File: config.mk
export PLATFORM = ihp-sg13g2
export DESIGN_NAME = dest_hazard_unit_flat
export DESIGN_NICKNAME = d
export VERILOG_FILES = /design/src/rtl/dest_hazard_unit_if.sv /design/src/rtl/dest_hazard_unit.sv /design/src/flat_wrapper.sv
export SDC_FILE = /design/constraint.sdc
export NUM_CORES = 1
export LEC_CHECK = 0
export ABC_AREA = 1
export BUFFER_PORTS_ARGS = -buffer_cell sg13g2_buf_1
export CORE_MARGIN = 22
export CORE_UTILIZATION = 55
export DETAILED_ROUTE_END_ITERATION = 10
export PLACE_DENSITY = 0.85
export SLEW_MARGIN = 20
export SYNTH_ARGS = -nofsm -noshare
export SYNTH_HDL_FRONTEND = slang
export SYNTH_SLANG_ARGS = --single-unit
File: constraint.sdc
create_clock -name clk -period 2.3 [get_ports clk]
set_input_delay 0.23 -clock clk [delete_from_list [all_inputs] [get_ports clk]]
set_output_delay 0.23 -clock clk [all_outputs]
set_load 0.01 [all_outputs]
File: src/rtl/dest_hazard_unit_if.sv
// ID-stage hazard bus: the ID instruction's operand and destination fields going in,
// and the stall, forwarding selects and stall counter coming back.
interface dest_hazard_unit_if #(
    parameter int REG_W = 5,
    parameter int CNT_W = 16
);
    logic             id_valid;
    logic [REG_W-1:0] id_rs;
    logic [REG_W-1:0] id_rt;
    logic             id_rs_used;
    logic             id_rt_used;
    logic [REG_W-1:0] id_dest;
    logic             id_regwrite;
    logic             id_memread;
    logic             flush;
    logic             stall;
    logic [1:0]       ex_fwd_a;
    logic [1:0]       ex_fwd_b;
    logic [CNT_W-1:0] stall_cnt;

    modport master (
        output id_valid, id_rs, id_rt, id_rs_used, id_rt_used,
               id_dest, id_regwrite, id_memread, flush,
        input  stall, ex_fwd_a, ex_fwd_b, stall_cnt
    );

    modport slave (
        input  id_valid, id_rs, id_rt, id_rs_used, id_rt_used,
               id_dest, id_regwrite, id_memread, flush,
        output stall, ex_fwd_a, ex_fwd_b, stall_cnt
    );
endinterface

File: src/rtl/dest_hazard_unit.sv
// Tracks in-flight destinations through EX/MEM/WB, raises the load-use stall and
// registers the EX operand forwarding selects; also counts stall cycles (saturating).
module dest_hazard_unit #(
    parameter int REG_W = 5,
    parameter int CNT_W = 16
) (
    input logic               clk,
    input logic               rst_n,
    dest_hazard_unit_if.slave hz
);

    localparam logic [1:0] FWD_RF  = 2'b00;
    localparam logic [1:0] FWD_EX  = 2'b01;
    localparam logic [1:0] FWD_MEM = 2'b10;

    logic             vld_p0, rw_p0, mr_p0;
    logic [REG_W-1:0] dest_p0;
    logic             vld_p1, rw_p1;
    logic [REG_W-1:0] dest_p1;
    logic             vld_p2, rw_p2;
    logic [REG_W-1:0] dest_p2;
    logic [1:0]       fwd_a_p0, fwd_b_p0;
    logic [CNT_W-1:0] cnt_q;

    logic             ex_w, mem_w, wb_w;
    logic             ld_hit, stall, issue;
    logic [1:0]       fwd_a_nxt, fwd_b_nxt;

    function automatic logic [CNT_W-1:0] sat_inc(input logic [CNT_W-1:0] c);
        return (&c) ? c : c + {{(CNT_W-1){1'b0}}, 1'b1};
    endfunction

    // A WB match resolves through the write-first register file, hence 00 there too.
    function automatic logic [1:0] fwd_sel(
        input logic             used,
        input logic [REG_W-1:0] src,
        input logic             exw,
        input logic             exld,
        input logic [REG_W-1:0] exd,
        input logic             memw,
        input logic [REG_W-1:0] memd,
        input logic             wbw,
        input logic [REG_W-1:0] wbd
    );
        logic [1:0] sel;
        sel = FWD_RF;
        if (!used)
            sel = FWD_RF;
        else if (exw && src == exd)
            sel = exld ? FWD_RF : FWD_EX;
        else if (memw && src == memd)
            sel = FWD_MEM;
        else if (wbw && src == wbd)
            sel = FWD_RF;
        return sel;
    endfunction

    // ID stage: hazard detection against the current EX/MEM/WB entries
    always_comb begin
        ex_w   = vld_p0 & rw_p0 & (dest_p0 != '0);
        mem_w  = vld_p1 & rw_p1 & (dest_p1 != '0);
        wb_w   = vld_p2 & rw_p2 & (dest_p2 != '0);
        ld_hit = (hz.id_rs_used & (hz.id_rs == dest_p0)) |
                 (hz.id_rt_used & (hz.id_rt == dest_p0));
        stall  = hz.id_valid & ~hz.flush & ex_w & mr_p0 & ld_hit;
        issue  = hz.id_valid & ~stall & ~hz.flush;
        fwd_a_nxt = fwd_sel(hz.id_rs_used, hz.id_rs, ex_w, mr_p0, dest_p0,
                            mem_w, dest_p1, wb_w, dest_p2);
        fwd_b_nxt = fwd_sel(hz.id_rt_used, hz.id_rt, ex_w, mr_p0, dest_p0,
                            mem_w, dest_p1, wb_w, dest_p2);
    end

    // ID -> EX -> MEM -> WB entry advance
    always_ff @(posedge clk or negedge rst_n) begin
        if (!rst_n) begin
            vld_p0   <= 1'b0;
            rw_p0    <= 1'b0;
            mr_p0    <= 1'b0;
            dest_p0  <= '0;
            vld_p1   <= 1'b0;
            rw_p1    <= 1'b0;
            dest_p1  <= '0;
            vld_p2   <= 1'b0;
            rw_p2    <= 1'b0;
            dest_p2  <= '0;
            fwd_a_p0 <= FWD_RF;
            fwd_b_p0 <= FWD_RF;
            cnt_q    <= '0;
        end else begin
            vld_p2   <= vld_p1;
            rw_p2    <= rw_p1;
            dest_p2  <= dest_p1;
            vld_p1   <= vld_p0;
            rw_p1    <= rw_p0;
            dest_p1  <= dest_p0;
            vld_p0   <= issue;
            rw_p0    <= issue & hz.id_regwrite;
            mr_p0    <= issue & hz.id_memread;
            dest_p0  <= issue ? hz.id_dest : '0;
            fwd_a_p0 <= issue ? fwd_a_nxt : FWD_RF;
            fwd_b_p0 <= issue ? fwd_b_nxt : FWD_RF;
            if (stall)
                cnt_q <= sat_inc(cnt_q);
        end
    end

    assign hz.stall     = stall;
    assign hz.ex_fwd_a  = fwd_a_p0;
    assign hz.ex_fwd_b  = fwd_b_p0;
    assign hz.stall_cnt = cnt_q;

endmodule
File: src/flat_wrapper.sv
// flat-port wrapper written by rule: the top's interface ports become plain ports
module dest_hazard_unit_flat 
#(
    parameter int REG_W = 5,
    parameter int CNT_W = 16
)
  (clk, rst_n, hz_id_valid, hz_id_rs, hz_id_rt, hz_id_rs_used, hz_id_rt_used, hz_id_dest, hz_id_regwrite, hz_id_memread, hz_flush, hz_stall, hz_ex_fwd_a, hz_ex_fwd_b, hz_stall_cnt);
  dest_hazard_unit_if #(.REG_W(REG_W), .CNT_W(CNT_W)) hz_i ();
  input logic clk;
  input logic rst_n;
  input wire logic [$bits(hz_i.id_valid)-1:0] hz_id_valid;
  input wire logic [$bits(hz_i.id_rs)-1:0] hz_id_rs;
  input wire logic [$bits(hz_i.id_rt)-1:0] hz_id_rt;
  input wire logic [$bits(hz_i.id_rs_used)-1:0] hz_id_rs_used;
  input wire logic [$bits(hz_i.id_rt_used)-1:0] hz_id_rt_used;
  input wire logic [$bits(hz_i.id_dest)-1:0] hz_id_dest;
  input wire logic [$bits(hz_i.id_regwrite)-1:0] hz_id_regwrite;
  input wire logic [$bits(hz_i.id_memread)-1:0] hz_id_memread;
  input wire logic [$bits(hz_i.flush)-1:0] hz_flush;
  output wire logic [$bits(hz_i.stall)-1:0] hz_stall;
  output wire logic [$bits(hz_i.ex_fwd_a)-1:0] hz_ex_fwd_a;
  output wire logic [$bits(hz_i.ex_fwd_b)-1:0] hz_ex_fwd_b;
  output wire logic [$bits(hz_i.stall_cnt)-1:0] hz_stall_cnt;
  assign hz_i.id_valid = hz_id_valid;
  assign hz_i.id_rs = hz_id_rs;
  assign hz_i.id_rt = hz_id_rt;
  assign hz_i.id_rs_used = hz_id_rs_used;
  assign hz_i.id_rt_used = hz_id_rt_used;
  assign hz_i.id_dest = hz_id_dest;
  assign hz_i.id_regwrite = hz_id_regwrite;
  assign hz_i.id_memread = hz_id_memread;
  assign hz_i.flush = hz_flush;
  assign hz_stall = hz_i.stall;
  assign hz_ex_fwd_a = hz_i.ex_fwd_a;
  assign hz_ex_fwd_b = hz_i.ex_fwd_b;
  assign hz_stall_cnt = hz_i.stall_cnt;
  dest_hazard_unit #(.REG_W(REG_W), .CNT_W(CNT_W)) u_core (.clk(clk), .rst_n(rst_n), .hz(hz_i));
endmodule
# Word level (Yosys, flattened, before mapping)
# Index checks and enable logic that the tools add are counted.
# word_totals
regBits	35
latchBits	0
ramBits	0
rom_bits	0
inputBits	23
output_inout_bits	21
word_cells	51
n_memories	0
# classes
addsub	1
n_mul	0
div	0
n_lt_le_gt_ge	0
eq_ne	4
shift	0
muxes	10
bitwise_logic	18
reduce_logical	8
# ops
op	n
$eq 5x5->1	4
$add 16x1->16 const B	1
$mux 2	8
$reduce_and 16->1	1
$and 1x1->1	14
$reduce_bool 5->1	2
$mux 5	1
$logic_and 1x1->1	4
$not 1->1	3
$reduce_and 2->1	1
$mux 1	1
$or 1x1->1	1

# Depth between registers and ports, before layout
# Gate-level depths: netlist of the first run.
# logic_depth
ltp_word	9
mapped_depth	11
ltp_nobuf	11

# Least setup slack after synthesis of the first run
# Ideal clock, no wire load.
# synth_path
path_kind	reg-to-reg
from	register u_core.cnt_q[1], in the netlist u_core.hz.stall_cnt[1]
to	register u_core.cnt_q[5], in the netlist u_core.hz.stall_cnt[5]
arrival_ns	1.414
required_time_ns	2.180
path_slack_ns	0.766
stages_incl_launch_ff	12
synth_period_minus_slack_ns	1.534
cell_sequence	dfrbpq_1 > nand3_1 > nor3_2 > nand4_1 > nor2b_2 > nand3_1 > nor3_1 > nand3_1 > buf_4 > buf_8 > nand3_1 > nand2_1
# synth_via
elab_chain_len	3
# synth_lines
element	line_no	rtl
start: declaration	dest_hazard_unit.sv:23	logic [CNT_W-1:0] cnt_q;
start signal: assignment	dest_hazard_unit.sv:103	cnt_q <= sat_inc(cnt_q);
branches (longest 3 deep; another with $add 16x1->16)	-	
# Several ways; the timed one is not identified.
# A chain may end at the register's enable or synchronous reset.

# Final worst setup path of the first run
# Ends and elaborated chain as after synthesis.

==> flow_summary_export.csv, run 1 <==
group,metric,value,unit
outcome,status,"completed",
routing,routed_wl,5650,microns
routing,vias,1411,
finish,mostFrequentLayoutCells,"53 x buf_1, 39 x nand2_1, 35 x dfrbpq_1, 22 x inv_1, 16 x nand3_1",
logic_synthesis,syn-cell-area,3190,sq um
timing,rsz0062_at_grt,"false",
flow_run,cap_violations,0,
finish,nFillCells,277,
cts,clk-insertion-delay-late,220,ps
timing,period_share,0.833,
critical_path,cp_num_buf_inv,1,
finish,regArea,1710,sq um
power_and_ir_drop,p_leak,124,nW
cts,htreeDepth,3,
routing,post_drt_wl_per_cell,21.9,microns
routing,firstDrtPassIters,4,
logic_synthesis,syn_area_per_cell,16.5,sq um
timing,relSlewSlack,0.910,
finish,area_growth,15.6,%
worst_hold_path,hp-class,"in -> reg",
power_and_ir_drop,peakVddDrop,2.79,mV
placement,gp_congestion,0.493,
floorplanning,tap-cell-count,0,
finish,layout-drive-gt1-share,0.0504,
timing,slew_viol_final,0,
worst_hold_path,holdPathEnd,"u_core.dest_p0[2]",
placement,io_buffers,43,
routing,drc,0,
timing,finalHoldViolations,0,
logic_synthesis,yosys_warnings,1,
critical_path,path_class,"reg -> reg",
timing,final.min_clock_period,1920,ps
critical_path,cp_max_fo,8,
critical_path,ff2ff_path_depth,11,
floorplanning,rows,19,
logic_synthesis,syn_nets,217,
routing,ant_nets,0,
floorplanning,die_h,120,microns
logic_synthesis,synth_seq_cells,35,
finish,diodes,0,
global_route,grt_pass1_vias,1458,
cts,cts.path.max_buffers,2,
logic_synthesis,netlist.area_leader.share,0.537,
cts,cts_setup_buffers,0,
critical_path,crit_family,"simple AND/OR/NAND/NOR gates",
global_route,grt_overflow,0,
worst_hold_path,hold_path_depth,2,
timing,fin_skew,4.48,ps
logic_synthesis,yosysSeqAreaShare,0.537,
finish,fin_util,0.677,
finish,final_common_cell,"buf_1",
logic_synthesis,synth_cells,194,
critical_path,reg2reg_slack,380,ps
finish,fin_nets,278,
floorplanning,die_area,14400,sq um
critical_path,crit_chain,"nand3_1 > nor3_2 > nand4_1 > nor2b_2 > nand3_1 > nor3_1 > nand3_1 > buf_1 > nand2_2 > nand2_1 > nand2_1",
critical_path,critPathMostFrequentCell,"nand3_1",
floorplanning,die_w,120,microns
timing,setup_tns,0,ps
cts,cts_hold_buffers,0,
critical_path,critPathCaptureType,"flip-flop",
critical_path,crit_path_top_delay_cell,"nand4_1",
critical_path,crit_required,2400,ps
logic_synthesis,synth_top_area_cell,"dfrbpq_1",
floorplanning,pin_count,44,
global_route,grtUsageTotal,0.0571,
critical_path,arrival,2010,ps
finish,multi_input_area,1330,sq um
floorplanning,core_area,5450,sq um
cts,clk_pin_slew_worst_paths,40,ps
cts,cts.sinks,35,
critical_path,max_stage_delay,240,ps
placement,hpwl,4520,microns
critical_path,regToRegStartpoint,"u_core.hz.stall_cnt[1]",
timing,worstMarginPinSlew,225,ps
cts,post_cts_resize_count,0,
timing,fmax,0.522,GHz
logic_synthesis,ys_types,23,
critical_path,reg2reg_to,"u_core.hz.stall_cnt[5]",
global_route,grt_start_max_net_pins,9,
global_route,antenna_found_initial,0,
logic_synthesis,ys.flop_type,"dfrbpq_1",
cts,cts_tree,"built",
floorplanning,initial_utilization,0.586,
critical_path,crit_path_start_kind,"flip-flop",
timing,setup-violations-final,0,
timing,fanout_violations,0,
routing,viasPerCell,5.47,
cts,clock-root-buffer,"buf_4",
global_route,grt_pass1_wl,8740,microns
routing,drt_iter0_drc,70,
cts,cts-buffers-inserted,9,
power_and_ir_drop,cellPowerDensity,316,nW/um^2
worst_hold_path,hp-start,"hz_id_dest[2]",
logic_synthesis,yosys-top-cells-area,"dfrbpq_1 54%, nand2_1 8.9%, xor2_1 5.9%",
-- cells in the mapped netlist, types with 3 or more instances --
library cell / number
nand2_1: 39
dfrbpq_1: 35
inv_1: 17
nand3_1: 16
nor2b_1: 13
xor2_1: 13
nor2_1: 11
nor3_1: 10
xnor2_1: 10
nand3b_1: 5
nand4_1: 4
nor4_1: 4
a21oi_1: 3
nand2b_1: 3
o21ai_1: 3
-- worst max-delay path by stage --
stage | depth (start not counted) | start | end | slack, ps
after floorplan | 11 | u_core.hz.stall_cnt[1] | u_core.hz.stall_cnt[5] | 770
after global placement | 11 | u_core.hz.stall_cnt[1] | u_core.hz.stall_cnt[6] | 550
after detailed placement | 11 | u_core.hz.stall_cnt[1] | u_core.hz.stall_cnt[5] | 410
after CTS | 11 | u_core.hz.stall_cnt[1] | u_core.hz.stall_cnt[5] | 400
after global routing | 11 | u_core.hz.stall_cnt[2] | u_core.hz.stall_cnt[4] | 150
final | 11 | u_core.hz.stall_cnt[1] | u_core.hz.stall_cnt[5] | 380
-- registers in the layout (all words and copies together) (netlist names) --
name,flops
u_core.hz.ex_fwd_b,2
u_core.dest_p0,5
u_core.hz.ex_fwd_a,2
u_core.mr_p0,1
u_core.vld_p1,1
u_core.vld_p0,1
u_core.rw_p0,1
u_core.dest_p1,5
u_core.rw_p1,1
u_core.hz.stall_cnt,16
-- cells by family after synthesis --
| group | after synthesis | synth area share |
|---|---|---|
| AND/OR/NAND/NOR | 109 | 0.296 |
| flip-flops | 35 | 0.537 |
| XOR/XNOR | 23 | 0.105 |
| buffers and inverters | 21 | 0.0455 |
| AO/OA/AOI/OAI | 6 | 0.0171 |
-- power breakdown --
group          internal [mW]  switching, mW  total [mW]
logic                 0.0240         0.0244      0.0484
registers              0.825        0.00590       0.831
clock network          0.150          0.137       0.287
-- worst reg2reg max path: cells and delay by family, from the launching register on --
kind                   cells  stage delay [ps]
flip-flops                 1              210
AND/OR/NAND/NOR           10             1380
buffers and inverters      1              190
-- final cells by class --
| cell class | instances | share of cell area |
|---|---|---|
| inverter | 18 | 0.0271 |
| timing repair buffer | 53 | 0.104 |
| multi-input combinational | 138 | 0.361 |
| sequential | 35 | 0.465 |
| clock buffer | 9 | 0.0354 |
| clock inverter | 5 | 0.00738 |
-- routing by layer --
metal | vias to the layer above | track usage | routed length [microns]
Metal5 | - | 0 | 15
Metal4 | 2 | 0 | 61
Metal3 | 20 | 0.0864 | 2360
Metal2 | 607 | 0.150 | 3210
Metal1 | 782 | - | -
-- stage by stage --
stage	hold WS, ps	instance area (sq um)	setup WS, ps	std cells	power [mW]
floorplan	193	3190	766	194	0.863
global placement	195	3530	546	244	0.887
detailed placement	199	3530	414	244	0.889
CTS	147	3690	396	258	1.17
global route	133	3690	149	258	1.20
finish	155	3690	384	258	1.17
(Power assumes the default switching activity.)
==> run 2: changes to the inputs <==
CORE_UTILIZATION = 49   (was 55)
PLACE_DENSITY = 0.81   (was 0.85)
clock period = 1.5 ns   (was 2.3 ns; I/O delays follow)
==> run 2 against run 1 <==
  * The run now ends with negative setup slack unresolved
  * Register-to-register slack worse by 520 ps
  * Die area is 7.7% higher
  * Non-clock buffer count is 32 higher
==> flow_summary_export.csv, run 2 (same netlist as run 1, synthesis figures left out) <==
group,metric,value,unit
outcome,status,"complete, but fails checks",
outcome,violations,"negative setup slack",
finish,largest_register_ffs,16,
timing,fmax,0.611,GHz
placement,hpwl,4660,microns
global_route,grt_start_max_net_pins,9,
routing,dr_wl_metal4,447,microns
critical_path,cp_max_fo,3,
routing,post_drt_wl_per_cell,22.6,microns
power_and_ir_drop,peakVddDrop,5.47,mV
cts,cts-buffers-inserted,9,
cts,cts.path.max_buffers,2,
global_route,grt_pass1_wl,9890,microns
routing,route.metal3.wl,2480,microns
floorplanning,die_w,125,microns
critical_path,critPathCaptureType,"flip-flop",
finish,fin_area,4100,sq um
finish,fin_nets,310,
power_and_ir_drop,power.total,1.80,mW
timing,rsz0062_at_grt,"true",
timing,fin_ws,-136,ps
routing,firstDrtPassIters,4,
power_and_ir_drop,p_leak,163,nW
placement,io_buffers,43,
cts,cts_hold_buffers,0,
critical_path,arrival,1750,ps
timing,setup_tns,-1090,ps
routing,vias,1597,
placement,gp_congestion,0.505,
worst_hold_path,hp-class,"in -> reg",
finish,area_growth,28.5,%
cts,cts.sinks,35,
routing,viasPerCell,5.51,
finish,fin_cells,290,
floorplanning,rows,21,
timing,setup-violations-final,14,
timing,relSlewSlack,0.912,
routing,drc,0,
cts,htreeDepth,3,
global_route,antenna_found_initial,0,
cts,clk-insertion-delay-late,220,ps
placement,dp.cells,255,
timing,finalHoldViolations,0,
floorplanning,die_area,15600,sq um
timing,slew_viol_final,0,
cts,cts_tree,"built",
placement,post-place-ws,-40.2,ps
finish,fin_util,0.644,
timing,fanout_violations,0,
floorplanning,core_area,6360,sq um
floorplanning,die_h,125,microns
timing,final.min_clock_period,1640,ps
placement,place_area,3640,sq um
routing,drt_iter0_drc,63,
floorplanning,pin_count,44,
timing,period_share,1.09,
floorplanning,tap-cell-count,0,
flow_run,cap_violations,0,
global_route,grtUsageTotal,0.0577,
critical_path,path_class,"reg -> reg",
timing,fin_skew,7.30,ps
cts,clk_pin_slew_worst_paths,40,ps
critical_path,reg2reg_slack,-140,ps
routing,wl_metal2,3640,microns
routing,ant_nets,0,
timing,whs,76.4,ps
floorplanning,initial_utilization,0.502,
power_and_ir_drop,cellPowerDensity,439,nW/um^2
finish,layout-drive-gt1-share,0.162,
finish,diodes,0,
critical_path,crit_required,1610,ps
global_route,grt_overflow,0,
finish,mostFrequentLayoutCells,"80 x buf_1, 34 x dfrbpq_1, 22 x inv_1, 22 x nand2_2, 18 x nand2_1",
global_route,grt_pass1_vias,1557,
finish,final_common_cell,"buf_1",
cts,clock-root-buffer,"buf_4",
timing,worstMarginPinSlew,222,ps
routing,routed_wl,6560,microns
critical_path,crit_path_start_kind,"flip-flop",
run 2: cell count changes in the layout (fill, tap and decap cells not counted), sizes merged:
cell | previous run | this run
buf | 62 | 94
run 2: critical path: stages, from the launching register on:
cell	delay, ps
dfrbpq_2	190
nand3_1	130
nor3_2	120
nand4_1	180
buf_1	110
buf_1	60
buf_1	80
nor3_2	100
nand4_1	180
nor2_1	120
nand2_1	100
nor3_1	100
nor2b_1	50
run 2: where the power goes:
group / switching (mW) / internal (mW) / total (mW)
Sequential: 0.00854 / 1.27 / 1.27
Clock: 0.216 / 0.230 / 0.446
Combinational: 0.0429 / 0.0393 / 0.0823
Total: 0.267 / 1.53 / 1.80
run 2: path summary, 6_finish.rpt:
kind,start,to,cells past startpoint
min in group asynchronous,rst_n,u_core.hz.stall_cnt[11],1
max,u_core.hz.stall_cnt[1],u_core.hz.stall_cnt[14],12
min reg2reg,u_core.rw_p0,u_core.rw_p1,0
max reg2reg,u_core.hz.stall_cnt[1],u_core.hz.stall_cnt[14],12
max in group asynchronous,rst_n,u_core.hz.stall_cnt[6],2
min,hz_id_dest[4],u_core.dest_p0[4],2
run 2: routing by layer:
layer | GRT usage | part of all wire
Metal5 | 0 | 0
Metal4 | 0.00426 | 0.068
Metal3 | 0.0810 | 0.38
Metal2 | 0.156 | 0.55
run 2: layout make-up:
type,count,area [sq um]
Inverter,18,103
Fill cell,316,2260
Sequential cell,35,1720
Multi-Input combinational cell,138,1460
Clock inverter,5,27.2
Clock buffer,9,131
Timing Repair Buffer,85,666
run 2: repair_timing:
item,in CTS,in global routing
gates resized for setup,11,23
endpoints found under the setup margin,13,17
pin swaps,4,6
setup buffers,15,9
==> run 3: changes to the inputs <==
CORE_UTILIZATION = 40   (was 49)
PLACE_DENSITY = 0.68   (was 0.81)
==> run 3 against run 2 <==
  * The flow still finishes with violations (negative setup slack)
  * Final cell count shrank 2.8%
  * Utilization down 12 points
  * Non-clock buffer count shrank 8
  * First-iteration DRC count down 35%
  * Largest cell class unchanged
  * Final area shrank 1.9%
==> flow_summary_export.csv, run 3 (same netlist as run 1, synthesis figures left out) <==
group,metric,value,unit
floorplanning,core_area,7720,sq um
finish,layout-drive-gt1-share,0.163,
power_and_ir_drop,combPwrFrac,0.045,
cts,htreeDepth,3,
timing,relSlewSlack,0.912,
timing,final.min_clock_period,1550,ps
finish,fin_cells,282,
outcome,violations,"negative setup slack",
critical_path,path_class,"reg -> reg",
placement,io_buffers,43,
critical_path,ff2ff_path_depth,13,
cts,cts.sinks,35,
power_and_ir_drop,p_leak,246,nW
floorplanning,rows,23,
timing,finalHoldViolations,0,
timing,whs,71.7,ps
finish,diodes,0,
finish,largest_register_ffs,16,
floorplanning,pin_count,44,
routing,post_drt_wl_per_cell,21.0,microns
global_route,grt_start_max_net_pins,9,
timing,worstMarginPinSlew,220,ps
floorplanning,die_area,17800,sq um
routing,viasPerCell,5.15,
global_route,grt_pass1_vias,1473,
timing,fanout_violations,0,
global_route,grtUsageTotal,0.0467,
finish,mostFrequentLayoutCells,"68 x buf_1, 27 x nand2_1, 27 x dfrbpq_1, 22 x inv_1, 16 x nand3_1",
critical_path,cp_max_fo,7,
placement,hpwl,4650,microns
outcome,status,"complete, but fails checks",
cts,clk_pin_slew_worst_paths,40,ps
timing,rsz0062_at_grt,"true",
floorplanning,die_h,133,microns
worst_hold_path,hold_path_depth,2,
global_route,antenna_found_initial,0,
cts,cts-buffers-inserted,9,
finish,final_common_cell,"buf_1",
routing,firstDrtPassIters,4,
flow_run,cap_violations,0,
critical_path,crit_chain,"nand3_1 > nor3_2 > nand4_1 > buf_2 > nor2b_2 > nand3_1 > nor3_2 > nand3_1 > buf_4 > buf_8 > nand2_2 > nand2_2 > nand2_2",
worst_hold_path,hp-class,"in -> reg",
floorplanning,initial_utilization,0.413,
timing,fin_skew,3.36,ps
global_route,grt_pass1_wl,9060,microns
cts,clock-root-buffer,"buf_4",
timing,setup-violations-final,13,
timing,fin_ws,-50.7,ps
global_route,grt_overflow,0,
routing,routed_wl,5910,microns
cts,clk-insertion-delay-late,220,ps
timing,slew_viol_final,0,
timing,fmax,0.645,GHz
power_and_ir_drop,swShare,0.148,
placement,gp_congestion,0.490,
routing,ant_nets,0,
power_and_ir_drop,switching_power,0.267,mW
routing,drc,0,
floorplanning,die_w,133,microns
power_and_ir_drop,internal_power,1.54,mW
timing,period_share,1.03,
power_and_ir_drop,power_frac_seq,0.707,
critical_path,arrival,1650,ps
finish,fin_nets,302,
placement,dp.cells,255,
routing,vias,1451,
cts,cts_tree,"built",
power_and_ir_drop,power.total,1.80,mW
cts,cts.path.max_buffers,2,
power_and_ir_drop,cellPowerDensity,448,nW/um^2
critical_path,crit_path_top_delay_cell,"dfrbpq_2",
power_and_ir_drop,peakVddDrop,5.57,mV
power_and_ir_drop,clkPwrFrac,0.248,
critical_path,crit_required,1600,ps
critical_path,critPathCaptureType,"flip-flop",
floorplanning,tap-cell-count,0,
routing,drt_iter0_drc,41,
finish,area_growth,26.1,%
critical_path,max_stage_delay,190,ps
critical_path,crit_path_start_kind,"flip-flop",
run 3: changes by cell type in the layout (fill, tap and decap cells not counted), moves of 2 or more:
cell / delta
nand2_2: -9
nand2_1: +9
dfrbpq_1: -7
dfrbpq_2: +7
nor3_1: +2
buf_1: -12
buf_2: +3
nor3_2: -2
run 3: final cells by class:
type / count / area, sq um
Timing Repair Buffer: 77 / 630
Inverter: 18 / 103
Fill cell: 461 / 3700
Sequential cell: 35 / 1730
Clock buffer: 9 / 131
Clock inverter: 5 / 27.2
Multi-Input combinational cell: 138 / 1400
run 3: routing by layer:
| metal | vias to the layer above | wire length [microns] | global-route usage |
|---|---|---|---|
| Metal4 | 0 | 32 | 0 |
| Metal2 | 613 | 3430 | 0.120 |
| Metal5 | - | 0 | 0 |
| Metal1 | 834 | - | - |
| Metal3 | 4 | 2450 | 0.0729 |
run 3: final timing paths:
path / start / slack [ps] / end
min in group asynchronous: rst_n / 250 / u_core.dest_p1[1]
max reg2reg: u_core.hz.stall_cnt[2] / -50 / u_core.hz.stall_cnt[2]
min: hz_id_dest[2] / 70 / u_core.dest_p0[2]
max: u_core.hz.stall_cnt[2] / -50 / u_core.hz.stall_cnt[2]
max in group asynchronous: rst_n / 880 / u_core.hz.stall_cnt[0]
min reg2reg: u_core.vld_p0 / 210 / u_core.vld_p1
run 3: what timing repair did:
item	CTS	global route
resized for setup	4	24
hold buffers	0	0
setup buffers	1	12
pin swaps	0	10
setup endpoints to repair	2	23
run 3: power by group through the flow:
stage          Clock (mW)  Sequential, mW  Combinational (mW)
3_3_place_gp            0            1.29              0.0765
4_1_cts             0.458            1.27              0.0797
5_1_grt             0.498            1.28              0.0897
2_1_floorplan           0            1.29              0.0376
6_report            0.448            1.28              0.0804
3_5_place_dp            0            1.29              0.0774
run 3: through the flow:
step | utilization | setup slack, ps | TNS (ps) | area (sq um)
3_3_place_gp | 0.474 | 42.5 | 0 | 3660
6_report | 0.521 | -50.7 | -415 | 4020
4_1_cts | 0.498 | 6.86 | 0 | 3840
2_1_floorplan | - | 7.49 | 0 | 3200
3_5_place_dp | 0.474 | 20.5 | 0 | 3660
5_1_grt | 0.521 | -165 | -2160 | 4020
run 3: worst max-delay path: cells and delay by family (launching register included):
family / cells / cell delay (ps)
buffers and inverters: 3 / 330
AND/OR/NAND/NOR: 10 / 910
flip-flops: 1 / 190
